`src/rtl/demux_pkg.sv`:
```
// Shared types and constants for the 4-way demux serial feeder.
package demux_pkg;

  typedef enum logic [1:0] {
    ST_IDLE  = 2'd0,
    ST_SHIFT = 2'd1,
    ST_GAP   = 2'd2
  } state_t;

  localparam logic [1:0] CH0 = 2'd0;
  localparam logic [1:0] CH1 = 2'd1;
  localparam logic [1:0] CH2 = 2'd2;
  localparam logic [1:0] CH3 = 2'd3;

  // Width of a counter that must index n positions (at least one bit).
  function automatic int cnt_w(input int n);
    return (n < 2) ? 1 : $clog2(n);
  endfunction

endpackage

```
`src/rtl/demux4_serial_tx_if.sv`:
```
// Producer handshake plus the serial/select outputs toward the demux.
interface demux4_serial_tx_if #(
  parameter int WIDTH = 8
);
  logic             in_valid;
  logic             in_ready;
  logic [1:0]       in_ch;
  logic [WIDTH-1:0] in_data;
  logic [1:0]       A;
  logic             din;
  logic             busy;
  logic             done;

  modport master (
    output in_valid, in_ch, in_data,
    input  in_ready, A, din, busy, done
  );

  modport slave (
    input  in_valid, in_ch, in_data,
    output in_ready, A, din, busy, done
  );
endinterface

```
`src/rtl/piso_shift.sv`:
```
// Parallel-load, MSB-first shift register; zeros are shifted in at the LSB
// so the serial output settles to 0 once the word has been fully emitted.
module piso_shift #(
  parameter int WIDTH = 8
) (
  input  logic             clk,
  input  logic             rst_n,
  input  logic             load,
  input  logic             shift,
  input  logic [WIDTH-1:0] par_in,
  output logic             sout
);

  logic [WIDTH-1:0] sr_q;

  // Load wins over shift; the MSB is the bit currently on the line.
  always_ff @(posedge clk or negedge rst_n) begin
    if (!rst_n) begin
      sr_q <= '0;
    end else if (load) begin
      sr_q <= par_in;
    end else if (shift) begin
      sr_q <= {sr_q[WIDTH-2:0], 1'b0};
    end
  end

  assign sout = sr_q[WIDTH-1];

endmodule

```
`src/rtl/demux4_serial_tx.sv`:
```
// Serializes accepted words MSB-first onto din while holding the demux
// select A steady for the whole frame, followed by a programmable idle gap.
module demux4_serial_tx
  import demux_pkg::*;
#(
  parameter int WIDTH = 8,
  parameter int GAP   = 1
) (
  input logic               clk,
  input logic               rst_n,
  demux4_serial_tx_if.slave bus
);

  localparam int             CW       = cnt_w(WIDTH);
  localparam logic [CW-1:0]  BIT_LAST = CW'(WIDTH - 1);
  localparam logic [3:0]     GAP_LAST = (GAP > 0) ? 4'(GAP - 1) : 4'd0;

  state_t        state_q, state_d;
  logic [CW-1:0] bit_cnt_q, bit_cnt_d;
  logic [3:0]    gap_cnt_q, gap_cnt_d;

  logic [1:0]    a_q, a_d;
  logic          busy_q, busy_d;
  logic          done_q, done_d;
  logic          rdy_q, rdy_d;
  logic          sout;
  logic          accept;

  // Handshake only completes from IDLE while in_ready is already presented.
  assign accept = (state_q == ST_IDLE) && bus.in_valid && rdy_q;

  piso_shift #(
    .WIDTH (WIDTH)
  ) u_piso (
    .clk    (clk),
    .rst_n  (rst_n),
    .load   (accept),
    .shift  (state_q == ST_SHIFT),
    .par_in (bus.in_data),
    .sout   (sout)
  );

  // State and counter register.
  always_ff @(posedge clk or negedge rst_n) begin
    if (!rst_n) begin
      state_q   <= ST_IDLE;
      bit_cnt_q <= '0;
      gap_cnt_q <= '0;
    end else begin
      state_q   <= state_d;
      bit_cnt_q <= bit_cnt_d;
      gap_cnt_q <= gap_cnt_d;
    end
  end

  // Next-state and counter update; counters stop at their terminal value.
  always_comb begin
    state_d   = state_q;
    bit_cnt_d = bit_cnt_q;
    gap_cnt_d = gap_cnt_q;
    unique case (state_q)
      ST_IDLE: begin
        if (accept) begin
          state_d   = ST_SHIFT;
          bit_cnt_d = '0;
        end
      end
      ST_SHIFT: begin
        if (bit_cnt_q == BIT_LAST) begin
          if (GAP > 0) begin
            state_d   = ST_GAP;
            gap_cnt_d = '0;
          end else begin
            state_d = ST_IDLE;
          end
        end else begin
          bit_cnt_d = bit_cnt_q + 1'b1;
        end
      end
      ST_GAP: begin
        if (gap_cnt_q == GAP_LAST) begin
          state_d = ST_IDLE;
        end else begin
          gap_cnt_d = gap_cnt_q + 1'b1;
        end
      end
      default: state_d = ST_IDLE;
    endcase
  end

  // Output values for the coming cycle, derived from the next state so the
  // registered outputs line up with the state they describe.
  always_comb begin
    a_d    = accept ? bus.in_ch : a_q;
    busy_d = (state_d != ST_IDLE);
    rdy_d  = (state_d == ST_IDLE);
    done_d = (state_d == ST_SHIFT) && (bit_cnt_d == BIT_LAST);
  end

  // Output register; A only moves on acceptance, never inside a frame.
  always_ff @(posedge clk or negedge rst_n) begin
    if (!rst_n) begin
      a_q    <= CH0;
      busy_q <= 1'b0;
      done_q <= 1'b0;
      rdy_q  <= 1'b0;
    end else begin
      a_q    <= a_d;
      busy_q <= busy_d;
      done_q <= done_d;
      rdy_q  <= rdy_d;
    end
  end

  assign bus.A        = a_q;
  assign bus.din      = sout;
  assign bus.busy     = busy_q;
  assign bus.done     = done_q;
  assign bus.in_ready = rdy_q;

endmodule
```
`src/flat_wrapper.sv`:
```
// flat-port wrapper written by rule: the top's interface ports become plain ports
module demux4_serial_tx_flat import demux_pkg::*;
#(
  parameter int WIDTH = 8,
  parameter int GAP   = 1
)
  (clk, rst_n, bus_in_valid, bus_in_ch, bus_in_data, bus_in_ready, bus_A, bus_din, bus_busy, bus_done);
  demux4_serial_tx_if #(.WIDTH(WIDTH)) bus_i ();
  input logic clk;
  input logic rst_n;
  input wire logic [$bits(bus_i.in_valid)-1:0] bus_in_valid;
  input wire logic [$bits(bus_i.in_ch)-1:0] bus_in_ch;
  input wire logic [$bits(bus_i.in_data)-1:0] bus_in_data;
  output wire logic [$bits(bus_i.in_ready)-1:0] bus_in_ready;
  output wire logic [$bits(bus_i.A)-1:0] bus_A;
  output wire logic [$bits(bus_i.din)-1:0] bus_din;
  output wire logic [$bits(bus_i.busy)-1:0] bus_busy;
  output wire logic [$bits(bus_i.done)-1:0] bus_done;
  assign bus_i.in_valid = bus_in_valid;
  assign bus_i.in_ch = bus_in_ch;
  assign bus_i.in_data = bus_in_data;
  assign bus_in_ready = bus_i.in_ready;
  assign bus_A = bus_i.A;
  assign bus_din = bus_i.din;
  assign bus_busy = bus_i.busy;
  assign bus_done = bus_i.done;
  demux4_serial_tx #(.WIDTH(WIDTH), .GAP(GAP)) u_core (.clk(clk), .rst_n(rst_n), .bus(bus_i));
endmodule
```
`config.mk`:
```
export PLATFORM = ihp-sg13g2
export DESIGN_NAME = demux4_serial_tx_flat
export DESIGN_NICKNAME = d
export VERILOG_FILES = /design/src/rtl/demux_pkg.sv /design/src/rtl/demux4_serial_tx_if.sv /design/src/rtl/piso_shift.sv /design/src/rtl/demux4_serial_tx.sv /design/src/flat_wrapper.sv
export SDC_FILE = /design/constraint.sdc
export NUM_CORES = 1
export LEC_CHECK = 0
export BUFFER_PORTS_ARGS = -buffer_cell sg13g2_buf_2
export CAP_MARGIN = 10
export CORE_MARGIN = 22
export CORE_UTILIZATION = 37
export CTS_CLUSTER_DIAMETER = 40
export DETAILED_ROUTE_END_ITERATION = 12
export SLEW_MARGIN = 0
export SYNTH_ARGS = -nofsm -noshare
export SYNTH_HDL_FRONTEND = slang
export SYNTH_SLANG_ARGS = --single-unit
```
`constraint.sdc`:
```
create_clock -name clk -period 0.8 [get_ports clk]
set_input_delay 0.16 -clock clk [delete_from_list [all_inputs] [get_ports clk]]
set_output_delay 0.16 -clock clk [all_outputs]
set_load 0.01 [all_outputs]
```
== Word level (Yosys, flattened, before mapping) ==
Cells that the tools add are included.
Word-level totals
  register bits after elaboration: 22
  input bits: 13
  output and inout port bits: 6
  logic and storage cells: 39
Cells by class
  reduce and logical (&&, ||, !) cells: 10
  multiplexer cells: 12
  equal/unequal tests: 7
  add/sub/neg operators: 2
Operators with widths (number)
  2-to-1 mux 8 bit: 2
  2-to-1 mux 4 bit: 2
  case mux 4 bit (2 select lines): 1
  == test 3 bit, second input constant: 2
  2-to-1 mux 2 bit: 3
  2-to-1 mux 3 bit: 2
  case mux 2 bit (3 select lines): 1
  case mux 3 bit (2 select lines): 1
  nonzero test 2 bit: 3
  adder 4 x 1 -> 4 bit, second input constant: 1
  == test 2 x 1 -> 1 bit, second input constant: 2
  zero test 2 bit: 2
  zero test 4 bit: 1
  adder 3 x 1 -> 3 bit, second input constant: 1
  logical AND 1 bit: 3
  AND reduction 3 bit: 1
  == test 2 bit, second input constant: 1
  != test 2 x 1 -> 1 bit, second input constant: 1
  != test 2 bit, second input constant: 1

== Logic depth before layout (Yosys ltp) ==
Gate-level depths: netlist (run 1).
  word-level depth: 7
  depth in mapped cells: 5

== Cells and area by module ==
Synthesis (run 1) repeated with hierarchy kept, for this count alone.
Unflattened totals
  cells, all modules: 86
  area total of the unflattened synthesis: 1874.3 um^2
By module, submodules not included
  demux4_serial_tx: instances 1, cells each 59, area each 1143.1 um^2, seq. area each 685.8 um^2
  piso_shift: instances 1, cells each 27, area each 731.2 um^2, seq. area each 391.9 um^2

== Worst setup path after synthesis (run 1) ==
Ideal clock, no wire load.
  kind: register to register
  start: register u_core.state_q[0]
  end: register u_core.u_piso.sr_q[1]
  cell stages (with the launch flop): 5
  setup time: 0.122 ns
  arrival: 0.680 ns
  buffers on the path: 1
  slack: -0.002 ns
  cells stage by stage: dfrbpq_1 -> nor2b_2 -> buf_8 -> mux2_1 -> mux2_1
On the way
  word-level cells in the longest chain between the ends: 4
  elaborated cells between the ends (all ways): 6
  classes of those cells: eq/ne (1); mux (1); reduce/logical (4)
Ends and longest elaborated chain
  from (decl): line demux4_serial_tx.sv:18  | state_t state_q, state_d;
  from (signal assigned): line demux4_serial_tx.sv:50  | state_q <= state_d;
  zero test 2 bit: line demux4_serial_tx.sv:30  | assign accept = (state_q == ST_IDLE) && bus.in_valid && rdy_q;
  logical AND 1 bit (2 in a row): line demux4_serial_tx.sv:30
  2-to-1 mux 8 bit / nonzero test 2 bit (equally long branches)
  to (signal assigned): line piso_shift.sv:21  | sr_q <= par_in;
  to (signal assigned): line piso_shift.sv:23  | sr_q <= {sr_q[WIDTH-2:0], 1'b0};
  to (decl): line piso_shift.sv:14  | logic [WIDTH-1:0] sr_q;
Several ways; a longest one is shown, not always the timed one.
A chain may end at the register's enable or synchronous reset.

== Final worst setup path (run 1) ==
  start: register u_core.state_q[0]
  end: register u_core.bit_cnt_q[1]
On the way
  word-level cells in the longest chain between the ends: 5
  elaborated cells between the ends (all ways): 6
  classes of those cells: eq/ne (1); mux (2); reduce/logical (3)
Ends and longest elaborated chain
  zero test 2 bit: line demux4_serial_tx.sv:30, demux4_serial_tx.sv:61
  logical AND 1 bit (2 in a row): line demux4_serial_tx.sv:30
  2-to-1 mux 3 bit: line demux4_serial_tx.sv:63  | if (accept) begin
  case mux 3 bit (2 select lines) *: line demux4_serial_tx.sv:61  | unique case (state_q)
  named net u_core.bit_cnt_d[1]: line demux4_serial_tx.sv:19  | logic [CW-1:0] bit_cnt_q, bit_cnt_d;
  to (signal assigned): line demux4_serial_tx.sv:51  | bit_cnt_q <= bit_cnt_d;
  to (decl): line demux4_serial_tx.sv:19
The timed path passes the listed nets; every way through them passes the cells marked *.

==> flow_summary.yaml, run 1 <==
sta:
  setup_viol: 3
  period_share_pct: 102
  fin_skew_ns: 0.00869
  drv_fanout: 0
  slew-limit-headroom_pct: 94.4
  hold_viol: 0
  fmax_mhz: 1230
  worstMarginPinSlew_ns: 0.141
  min_period_ns: 0.814
  rsz0062_at_grt: "yes"
  finalMaxSlewViolations: 0
  whs_ns: 0.123
  worst_slack_ns: -0.0138
power:
  p_switching_mw: 0.916
  internal_power_mw: 2.77
  p_comb_share_pct: 30.2
  leakage_nw: 170
  peakVddDrop_v: 0.00957
  powerDensity_nw_per_um2: 1720
  netSwitchingFraction_pct: 24.8
  p_clk_share_pct: 10.4
  p_seq_share_pct: 59.4
logic_synthesis:
  synthSimpleGateAreaFrac_pct: 16.4
  synth_compound_area_share_pct: 11.8
  synth_nets: 102
  ys_warn_count: 1
  syn_avg_cell_area_um2: 19.7
  synth_cell_type_count: 23
  syn_area_um2: 1750
  synth_mux_area_share_pct: 4.15
  synth_comb_area_leader: "simple AND/OR/NAND/NOR gates"
  synth.ff_latch_count: 22
  syn_inst: 89
  yosysSeqAreaShare_pct: 61.6
  synth_largest_area_cell: "dfrbpq_1"
  synth_area_leaders: "dfrbpq_1 (62%), o21ai_1 (6.7%), nand3_1 (4.7%), a22oi_1 (4.3%), mux2_1 (4.2%)"
  synth_top_cell_area_share_pct: 61.6
  synth-xor-area-share_pct: 0.830
cts:
  worstSkewPairLatency_ns: 0.20
  ctsHtreeMaxLevel: 2
  cts_buffer_depth: 2
  cts-root-buf: "buf_2"
  cts_tree: "done"
  cts_buffers: 5
  clk_pin_slew_ns: 0.07
  cts_sinks: 22
drt:
  drtIter0Drc: 38
  wirelength_um: 3070
  drc: 0
  dr.pass1.iters: 4
  num_vias: 786
  ant_nets: 0
  wl_per_cell_um: 23.2
  dr_wl_metal4_um: 35
  drt-metal2-wl_um: 1680
  viasPerCell: 5.95
  wl_metal3_um: 1350
placed_design:
  port_buffers: 18
  gp_congestion: 0.490
  hpwl_um: 2350
  placed_cells: 119
  place_ws_ns: -0.0345
finish:
  finalNonFillerCells: 132
  nets: 144
  n_fill_cell: 279
  drive_gt1_share_pct: 31.1
  area_growth_syn_to_layout_pct: 22.3
  diodes: 0
floorplan:
  die_y_um: 113
  num_rows: 18
  taps: 0
  dieArea_um2: 12700
  initial_core_util_pct: 37.5
  core_area_um2: 4670
  io-pin-count: 19
  die_width_um: 113
global_route:
  first_global_vias: 814
  grt_max_degree: 9
  grt_pass1_wl_um: 4840
  track_usage_pct: 3.55
  grt-ovfl-total: 0
  antenna_found_initial: 0
worst_hold_path:
  hold_path.class: "primary input to register"
job:
  max_cap_violations: 0
setup_path:
  arrival_ns: 0.88
  cp-start-kind: "register"
  endpoint_kind: "register"
  cp.required_ns: 0.87
  worstSetupPathType: "register to register"
  critical_path_peak_fanout: 5
outcome:
  outcome: "finished with violations"
  failed_checks: "negative setup slack"
==> cell families after synthesis <==
family | count (synthesis)
AND/OR/NAND/NOR | 31
XOR/XNOR | 1
flip-flops | 22
buffers and inverters | 10
multiplexers | 4
AO/OA/AOI/OAI | 21
==> what timing repair did <==
action | 4_1_cts | 5_1_grt
endpoints found under the hold margin | 0 | 0
pin swaps | 4 | 10
setup buffers | 4 | 1
resized for setup | 3 | 7
setup endpoints to repair | 12 | 20
hold buffers | 0 | 0
==> state kept, by name (all words and copies together), names as in the netlist <==
name / count
u_core.bus.busy: 1
u_core.bus.A: 2
u_core.bit_cnt_q: 3
u_core.state_q: 2
u_core.bus.done: 1
u_core.u_piso.sr_q: 8
u_core.bus.in_ready: 1
u_core.gap_cnt_q: 4
==> critical path: stages, from the launching register on <==
cell and delay, ns:
dfrbpq_2 0.22, nor2b_2 0.17, and2_2 0.15, o21ai_1 0.07, nor2_1 0.07
==> cells in the mapped netlist <==
cell / number
and2_1: 1
nor4_1: 1
nor3_1: 1
nand2b_2: 1
nor2b_1: 1
o21ai_1: 13
buf_8: 2
or2_1: 1
xor2_1: 1
inv_1: 8
mux2_1: 4
a21o_1: 1
nand2_1: 7
nand2b_1: 3
nand3_1: 9
nor2_2: 1
a22oi_1: 7
nand4_1: 1
and3_2: 1
nor2_1: 1
nand2_2: 1
nor2b_2: 1
dfrbpq_1: 22
==> area by class of cell <==
cell class	instances	area, um^2	share of cell area [%]
sequential	22	1080	50.6
clock buffer	6	52.6	2.46
timing repair buffer	37	356	16.6
multi-input combinational	57	595	27.8
inverter	8	43.5	2.04
clock inverter	2	10.9	0.509
==> power groups by stage <==
stage	Sequential [mW]	Clock [mW]	Combinational, mW
after floorplan	2.24	0	0.641
after global placement	2.22	0	0.944
after detailed placement	2.23	0	0.987
after CTS	2.19	0.392	1.09
after global routing	2.22	0.427	1.23
final	2.19	0.384	1.11
==> cells in the final DEF (no fill, tap or decap), types with 3 or more instances in the layout <==
master	Yosys	routed
buf_1	0	12
mux2_1	4	4
nand2_1	7	7
buf_2	0	27
o21ai_1	13	13
nand2b_1	3	3
inv_1	8	10
dfrbpq_1	22	20
nand3_1	9	9
a22oi_1	7	7
==> worst paths after layout <==
kind | start | end | slack [ns] | cells past startpoint
setup / recovery | u_core.state_q[0] | u_core.bit_cnt_q[1] | -0.01 | 4
hold / removal | bus_in_data[0] | u_core.u_piso.sr_q[0] | 0.12 | 3
setup reg to reg | u_core.state_q[0] | u_core.bit_cnt_q[1] | -0.01 | 4
hold reg to reg | u_core.u_piso.sr_q[2] | u_core.u_piso.sr_q[2] | 0.31 | 2
max in group asynchronous | rst_n | u_core.u_piso.sr_q[6] | 0.38 | 2
min in group asynchronous | rst_n | u_core.state_q[0] | 0.20 | 1
==> routing by layer <==
metal	part of all wire (%)	track usage [%]	up-vias
Metal1	-	-	413
Metal5	0	0	-
Metal3	44	5.34	10
Metal4	1.1	0	0
Metal2	55	9.39	363
==> metrics by stage <==
| stage | instance area [um^2] | utilization [%] | total power [mW] | setup TNS, ns |
|---|---|---|---|---|
| final | 2140 | 45.8 | 3.69 | -0.0188 |
| after global routing | 2140 | 45.8 | 3.87 | -0.547 |
| after CTS | 2110 | 45.2 | 3.67 | -0.000511 |
| after detailed placement | 2000 | 42.8 | 3.21 | -0.0722 |
| after global placement | 2000 | 42.8 | 3.16 | 0 |
| after floorplan | 1750 | - | 2.88 | 0 |
Power figures use the tool's default switching activity.
==> run 2: changes to the inputs <==
==> constraint.sdc (replaced) <==
create_clock -name clk -period 0.95 [get_ports clk]
set_input_delay 0.19 -clock clk [delete_from_list [all_inputs] [get_ports clk]]
set_output_delay 0.19 -clock clk [all_outputs]
set_load 0.01 [all_outputs]
==> flow_summary.yaml, run 2 (same netlist as run 1, synthesis figures left out) <==
outcome:
  outcome: "finished clean"
placed_design:
  hpwl_um: 2270
  port_buffers: 18
  gp_congestion: 0.506
  placed_cells: 109
  dpl_cell_area_um2: 1910
  place_ws_ns: 0.0963
setup_path:
  critical_path_peak_fanout: 8
  cp.required_ns: 1.03
  cp_top_family: "simple AND/OR/NAND/NOR gates"
  max_stage_delay_ns: 0.23
  path_cells: "nor2_2 > and3_2 > buf_8 > mux2_1"
  cp-start-kind: "register"
  arrival_ns: 0.95
  endpoint_kind: "register"
  cp_slowest_cell: "dfrbpq_1"
  worstSetupPathType: "register to register"
  timing.critical_path.buf_inv: 1
floorplan:
  initial_core_util_pct: 37.5
  taps: 0
  die_width_um: 113
  core_area_um2: 4670
  dieArea_um2: 12700
  io-pin-count: 19
  num_rows: 18
  die_y_um: 113
drt:
  dr.pass1.iters: 4
  drc: 0
  drtIter0Drc: 51
  ant_nets: 0
  num_vias: 713
  wirelength_um: 2850
  viasPerCell: 6.15
  wl_per_cell_um: 24.6
global_route:
  grt_util_metal4_pct: 0
  first_global_vias: 726
  antenna_found_initial: 0
  grt-busiest-layer: "Metal2"
  grt-ovfl-total: 0
  grt_util_metal2_pct: 8.07
  track_usage_pct: 3.26
  gr-usage-metal3_pct: 5.32
  grt_pass1_wl_um: 4440
  grt_max_degree: 9
sta:
  setup_tns_ns: 0
  worst_slack_ns: 0.0808
  fin_skew_ns: 0.00371
  fmax_mhz: 1150
  min_period_ns: 0.869
  setup_viol: 0
  worstMarginPinSlew_ns: 0.204
  rsz0062_at_grt: "no"
  whs_ns: 0.169
  slew-limit-headroom_pct: 91.9
  period_share_pct: 91.5
  hold_viol: 0
  drv_fanout: 0
  finalMaxSlewViolations: 0
finish:
  nets: 129
  finalNonFillerCells: 116
  diodes: 0
  top_regs: "u_core.u_piso.sr_q: 8 flops, u_core.gap_cnt_q: 4 flops, u_core.bit_cnt_q: 3 flops"
  finalInstanceArea_um2: 1970
  max_flop_register: "u_core.u_piso.sr_q"
  largest_reg_flops: 8
  drive_gt1_share_pct: 26.7
  layout_common_cells: "buf_2 (25), dfrbpq_1 (22), o21ai_1 (13), inv_1 (10), nand3_1 (9)"
  final_common_cell: "buf_2"
  area_growth_syn_to_layout_pct: 12.7
  utilization_pct: 42.2
cts:
  cts_sinks: 22
  ctsHtreeMaxLevel: 2
  cts_tree: "done"
  worstSkewPairLatency_ns: 0.19
  cts_buffer_depth: 2
  cts_setup_buffers: 0
  post_cts_resized: 0
  cts-root-buf: "buf_2"
  clk_pin_slew_ns: 0.06
  ctsHoldBuffers: 0
  cts_buffers: 5
power:
  p_total_mw: 2.91
  powerDensity_nw_per_um2: 1480
  leakage_nw: 178
  peakVddDrop_v: 0.0101
job:
  max_cap_violations: 0
worst_hold_path:
  hold_path.class: "primary input to register"
-- run 2: changes by cell type in the layout (fill, tap and decap cells not counted), sizes merged --
| cell | previous run | this run |
|---|---|---|
| buf | 43 | 27 |
-- run 2: final cells by class --
type                            instances  area [um^2]
Fill cell                             285         2700
Sequential cell                        22         1080
Timing Repair Buffer                   22          212
Clock buffer                            5         45.4
Clock inverter                          2         10.9
Inverter                                8         43.5
Multi-Input combinational cell         57          581
-- run 2: worst min-delay path, cell delays in order --
cell     delay, ns
buf_2         0.06
nand2_1       0.04
o21ai_1       0.04
-- run 2: power breakdown --
part,internal [mW],switching (mW),total [mW]
sequential,1.73,0.142,1.87
clock,0.111,0.180,0.291
combinational,0.354,0.387,0.742
total,2.20,0.709,2.91
-- run 2: layer usage --
layer	wire, um	part of all wire [%]
Metal2	1480	52
Metal3	1350	47
Metal4	26	0.91
Metal5	0	0
-- run 2: final timing paths --
check,start,slack [ns],to,cells past startpoint
hold / removal,bus_in_data[0],0.17,u_core.u_piso.sr_q[0],3
hold reg to reg,u_core.u_piso.sr_q[0],0.31,u_core.u_piso.sr_q[0],2
max in group asynchronous,rst_n,0.49,u_core.u_piso.sr_q[5],2
setup / recovery,u_core.state_q[1],0.08,u_core.bus.A[1],4
min in group asynchronous,rst_n,0.24,u_core.state_q[0],1
setup reg to reg,u_core.state_q[1],0.08,u_core.bus.A[1],4
==> run 3: changes to the inputs <==
--- a/config.mk
+++ b/config.mk
@@ -7,10 +7,11 @@
 export LEC_CHECK = 0
 export BUFFER_PORTS_ARGS = -buffer_cell sg13g2_buf_2
 export CAP_MARGIN = 10
-export CORE_MARGIN = 22
-export CORE_UTILIZATION = 37
+export CORE_AREA = 30 30 93 96
 export CTS_CLUSTER_DIAMETER = 40
 export DETAILED_ROUTE_END_ITERATION = 12
+export DIE_AREA = 0 0 123 126
+export PLACE_DENSITY = 0.68
 export SLEW_MARGIN = 0
 export SYNTH_ARGS = -nofsm -noshare
 export SYNTH_HDL_FRONTEND = slang
==> constraint.sdc (replaced) <==
create_clock -name clk -period 0.95 [get_ports clk]
set_input_delay 0.285 -clock clk [delete_from_list [all_inputs] [get_ports clk]]
set_output_delay 0.285 -clock clk [all_outputs]
set_load 0.01 [all_outputs]
==> flow_summary.yaml, run 3 (same netlist as run 1, synthesis figures left out) <==
power:
  netSwitchingFraction_pct: 24.4
  p_seq_share_pct: 64.1
  p_switching_mw: 0.712
  p_total_mw: 2.92
  peakVddDrop_v: 0.00907
  leakage_nw: 137
  p_comb_share_pct: 25.6
  internal_power_mw: 2.21
  p_clk_share_pct: 10.3
  powerDensity_nw_per_um2: 1450
placed_design:
  gp_congestion: 0.515
  port_buffers: 18
  place_ws_ns: 0.0925
  hpwl_um: 2380
  dpl_cell_area_um2: 1960
  placed_cells: 112
cts:
  post_cts_resized: 0
  cts_tree: "done"
  cts_sinks: 22
  cts_buffer_depth: 2
  cts-root-buf: "buf_2"
  clk_pin_slew_ns: 0.06
  ctsHoldBuffers: 0
  ctsHtreeMaxLevel: 2
  cts_buffers: 5
  cts_setup_buffers: 0
  worstSkewPairLatency_ns: 0.20
setup_path:
  ff2ff_path_depth: 4
  r2r_end: "u_core.u_piso.sr_q[4]"
  critical_path_peak_fanout: 6
  endpoint_kind: "register"
  cp-start-kind: "register"
  arrival_ns: 0.94
  worstSetupPathType: "register to register"
  r2r_start: "u_core.state_q[0]"
  reg2reg_slack_ns: 0.08
  cp.required_ns: 1.01
drt:
  wl_per_cell_um: 25.5
  viasPerCell: 5.87
  dr.pass1.iters: 4
  drtIter0Drc: 25
  ant_nets: 0
  num_vias: 698
  wirelength_um: 3030
  drc: 0
worst_hold_path:
  min_from: "bus_in_data[0]"
  hold_path.class: "primary input to register"
  holdPathEnd: "u_core.u_piso.sr_q[0]"
  worstHoldPathCells: 3
finish:
  diodes: 0
  largest_reg_flops: 8
  nets: 132
  finalNonFillerCells: 119
  max_flop_register: "u_core.u_piso.sr_q"
  layout_common_cells: "buf_2 (23), dfrbpq_1 (22), o21ai_1 (13), inv_1 (10), nand3_1 (9)"
  utilization_pct: 50.2
  final_common_cell: "buf_2"
  finalInstanceArea_um2: 2010
  area_growth_syn_to_layout_pct: 15.0
  drive_gt1_share_pct: 26.1
  top_regs: "u_core.u_piso.sr_q: 8 flops, u_core.gap_cnt_q: 4 flops, u_core.bit_cnt_q: 3 flops"
floorplan:
  io-pin-count: 19
  taps: 0
  die_width_um: 123
  num_rows: 17
  die_y_um: 126
  initial_core_util_pct: 43.6
  dieArea_um2: 15500
  core_area_um2: 4010
global_route:
  grt_max_degree: 9
  grt-ovfl-total: 0
  antenna_found_initial: 0
  first_global_vias: 741
  track_usage_pct: 2.77
  grt_pass1_wl_um: 4630
sta:
  drv_fanout: 0
  finalMaxSlewViolations: 0
  whs_ns: 0.248
  rsz0062_at_grt: "no"
  setup_viol: 0
  fmax_mhz: 1150
  period_share_pct: 91.7
  min_period_ns: 0.872
  slew-limit-headroom_pct: 93.0
  fin_skew_ns: 0.00853
  worst_slack_ns: 0.0784
  hold_viol: 0
  worstMarginPinSlew_ns: 0.176
  setup_tns_ns: 0
job:
  max_cap_violations: 0
outcome:
  outcome: "finished clean"
==> run 3: cell count changes in the layout (fill, tap and decap cells not counted) <==
cell,change
buf_4,+1
buf_2,-2
buf_8,+1
buf_1,+3
==> run 3: worst max-delay path: stages, from the launching register on <==
cell and delay (ns):
dfrbpq_1 0.24, nor2b_2 0.19, buf_1 0.17, a22oi_1 0.09
o21ai_1 0.05
==> run 3: layer usage <==
layer	track usage, %	wire, um
Metal2	6.84	1650
Metal3	4.52	1360
Metal4	0	21
Metal5	0	0
==> run 3: power by group through the flow <==
stage | clock network [mW] | logic [mW] | registers [mW]
2_1_floorplan | 0 | 0.540 | 1.89
3_3_place_gp | 0 | 0.743 | 1.88
3_5_place_dp | 0 | 0.755 | 1.89
4_1_cts | 0.311 | 0.761 | 1.87
5_1_grt | 0.335 | 0.833 | 1.89
6_report | 0.300 | 0.748 | 1.87
==> run 3: layout make-up <==
class	count	area, um^2
Clock buffer	5	45.4
Clock inverter	2	10.9
Fill cell	226	2000
Inverter	8	43.5
Multi-Input combinational cell	57	581
Sequential cell	22	1080
Timing Repair Buffer	25	254
==> run 3: how the worst max path moves through the flow <==
stage                      start                    end  slack (ns)  cells past startpoint
2_1_floorplan  u_core.state_q[0]  u_core.u_piso.sr_q[1]        0.15                      4
3_3_place_gp        bus_in_valid        u_core.bus.A[1]        0.09                      4
3_5_place_dp        bus_in_valid        u_core.bus.A[0]        0.09                      4
4_1_cts        u_core.state_q[0]  u_core.u_piso.sr_q[5]        0.09                      4
5_1_grt        u_core.state_q[0]  u_core.u_piso.sr_q[5]        0.03                      4
6_report       u_core.state_q[0]  u_core.u_piso.sr_q[4]        0.08                      4
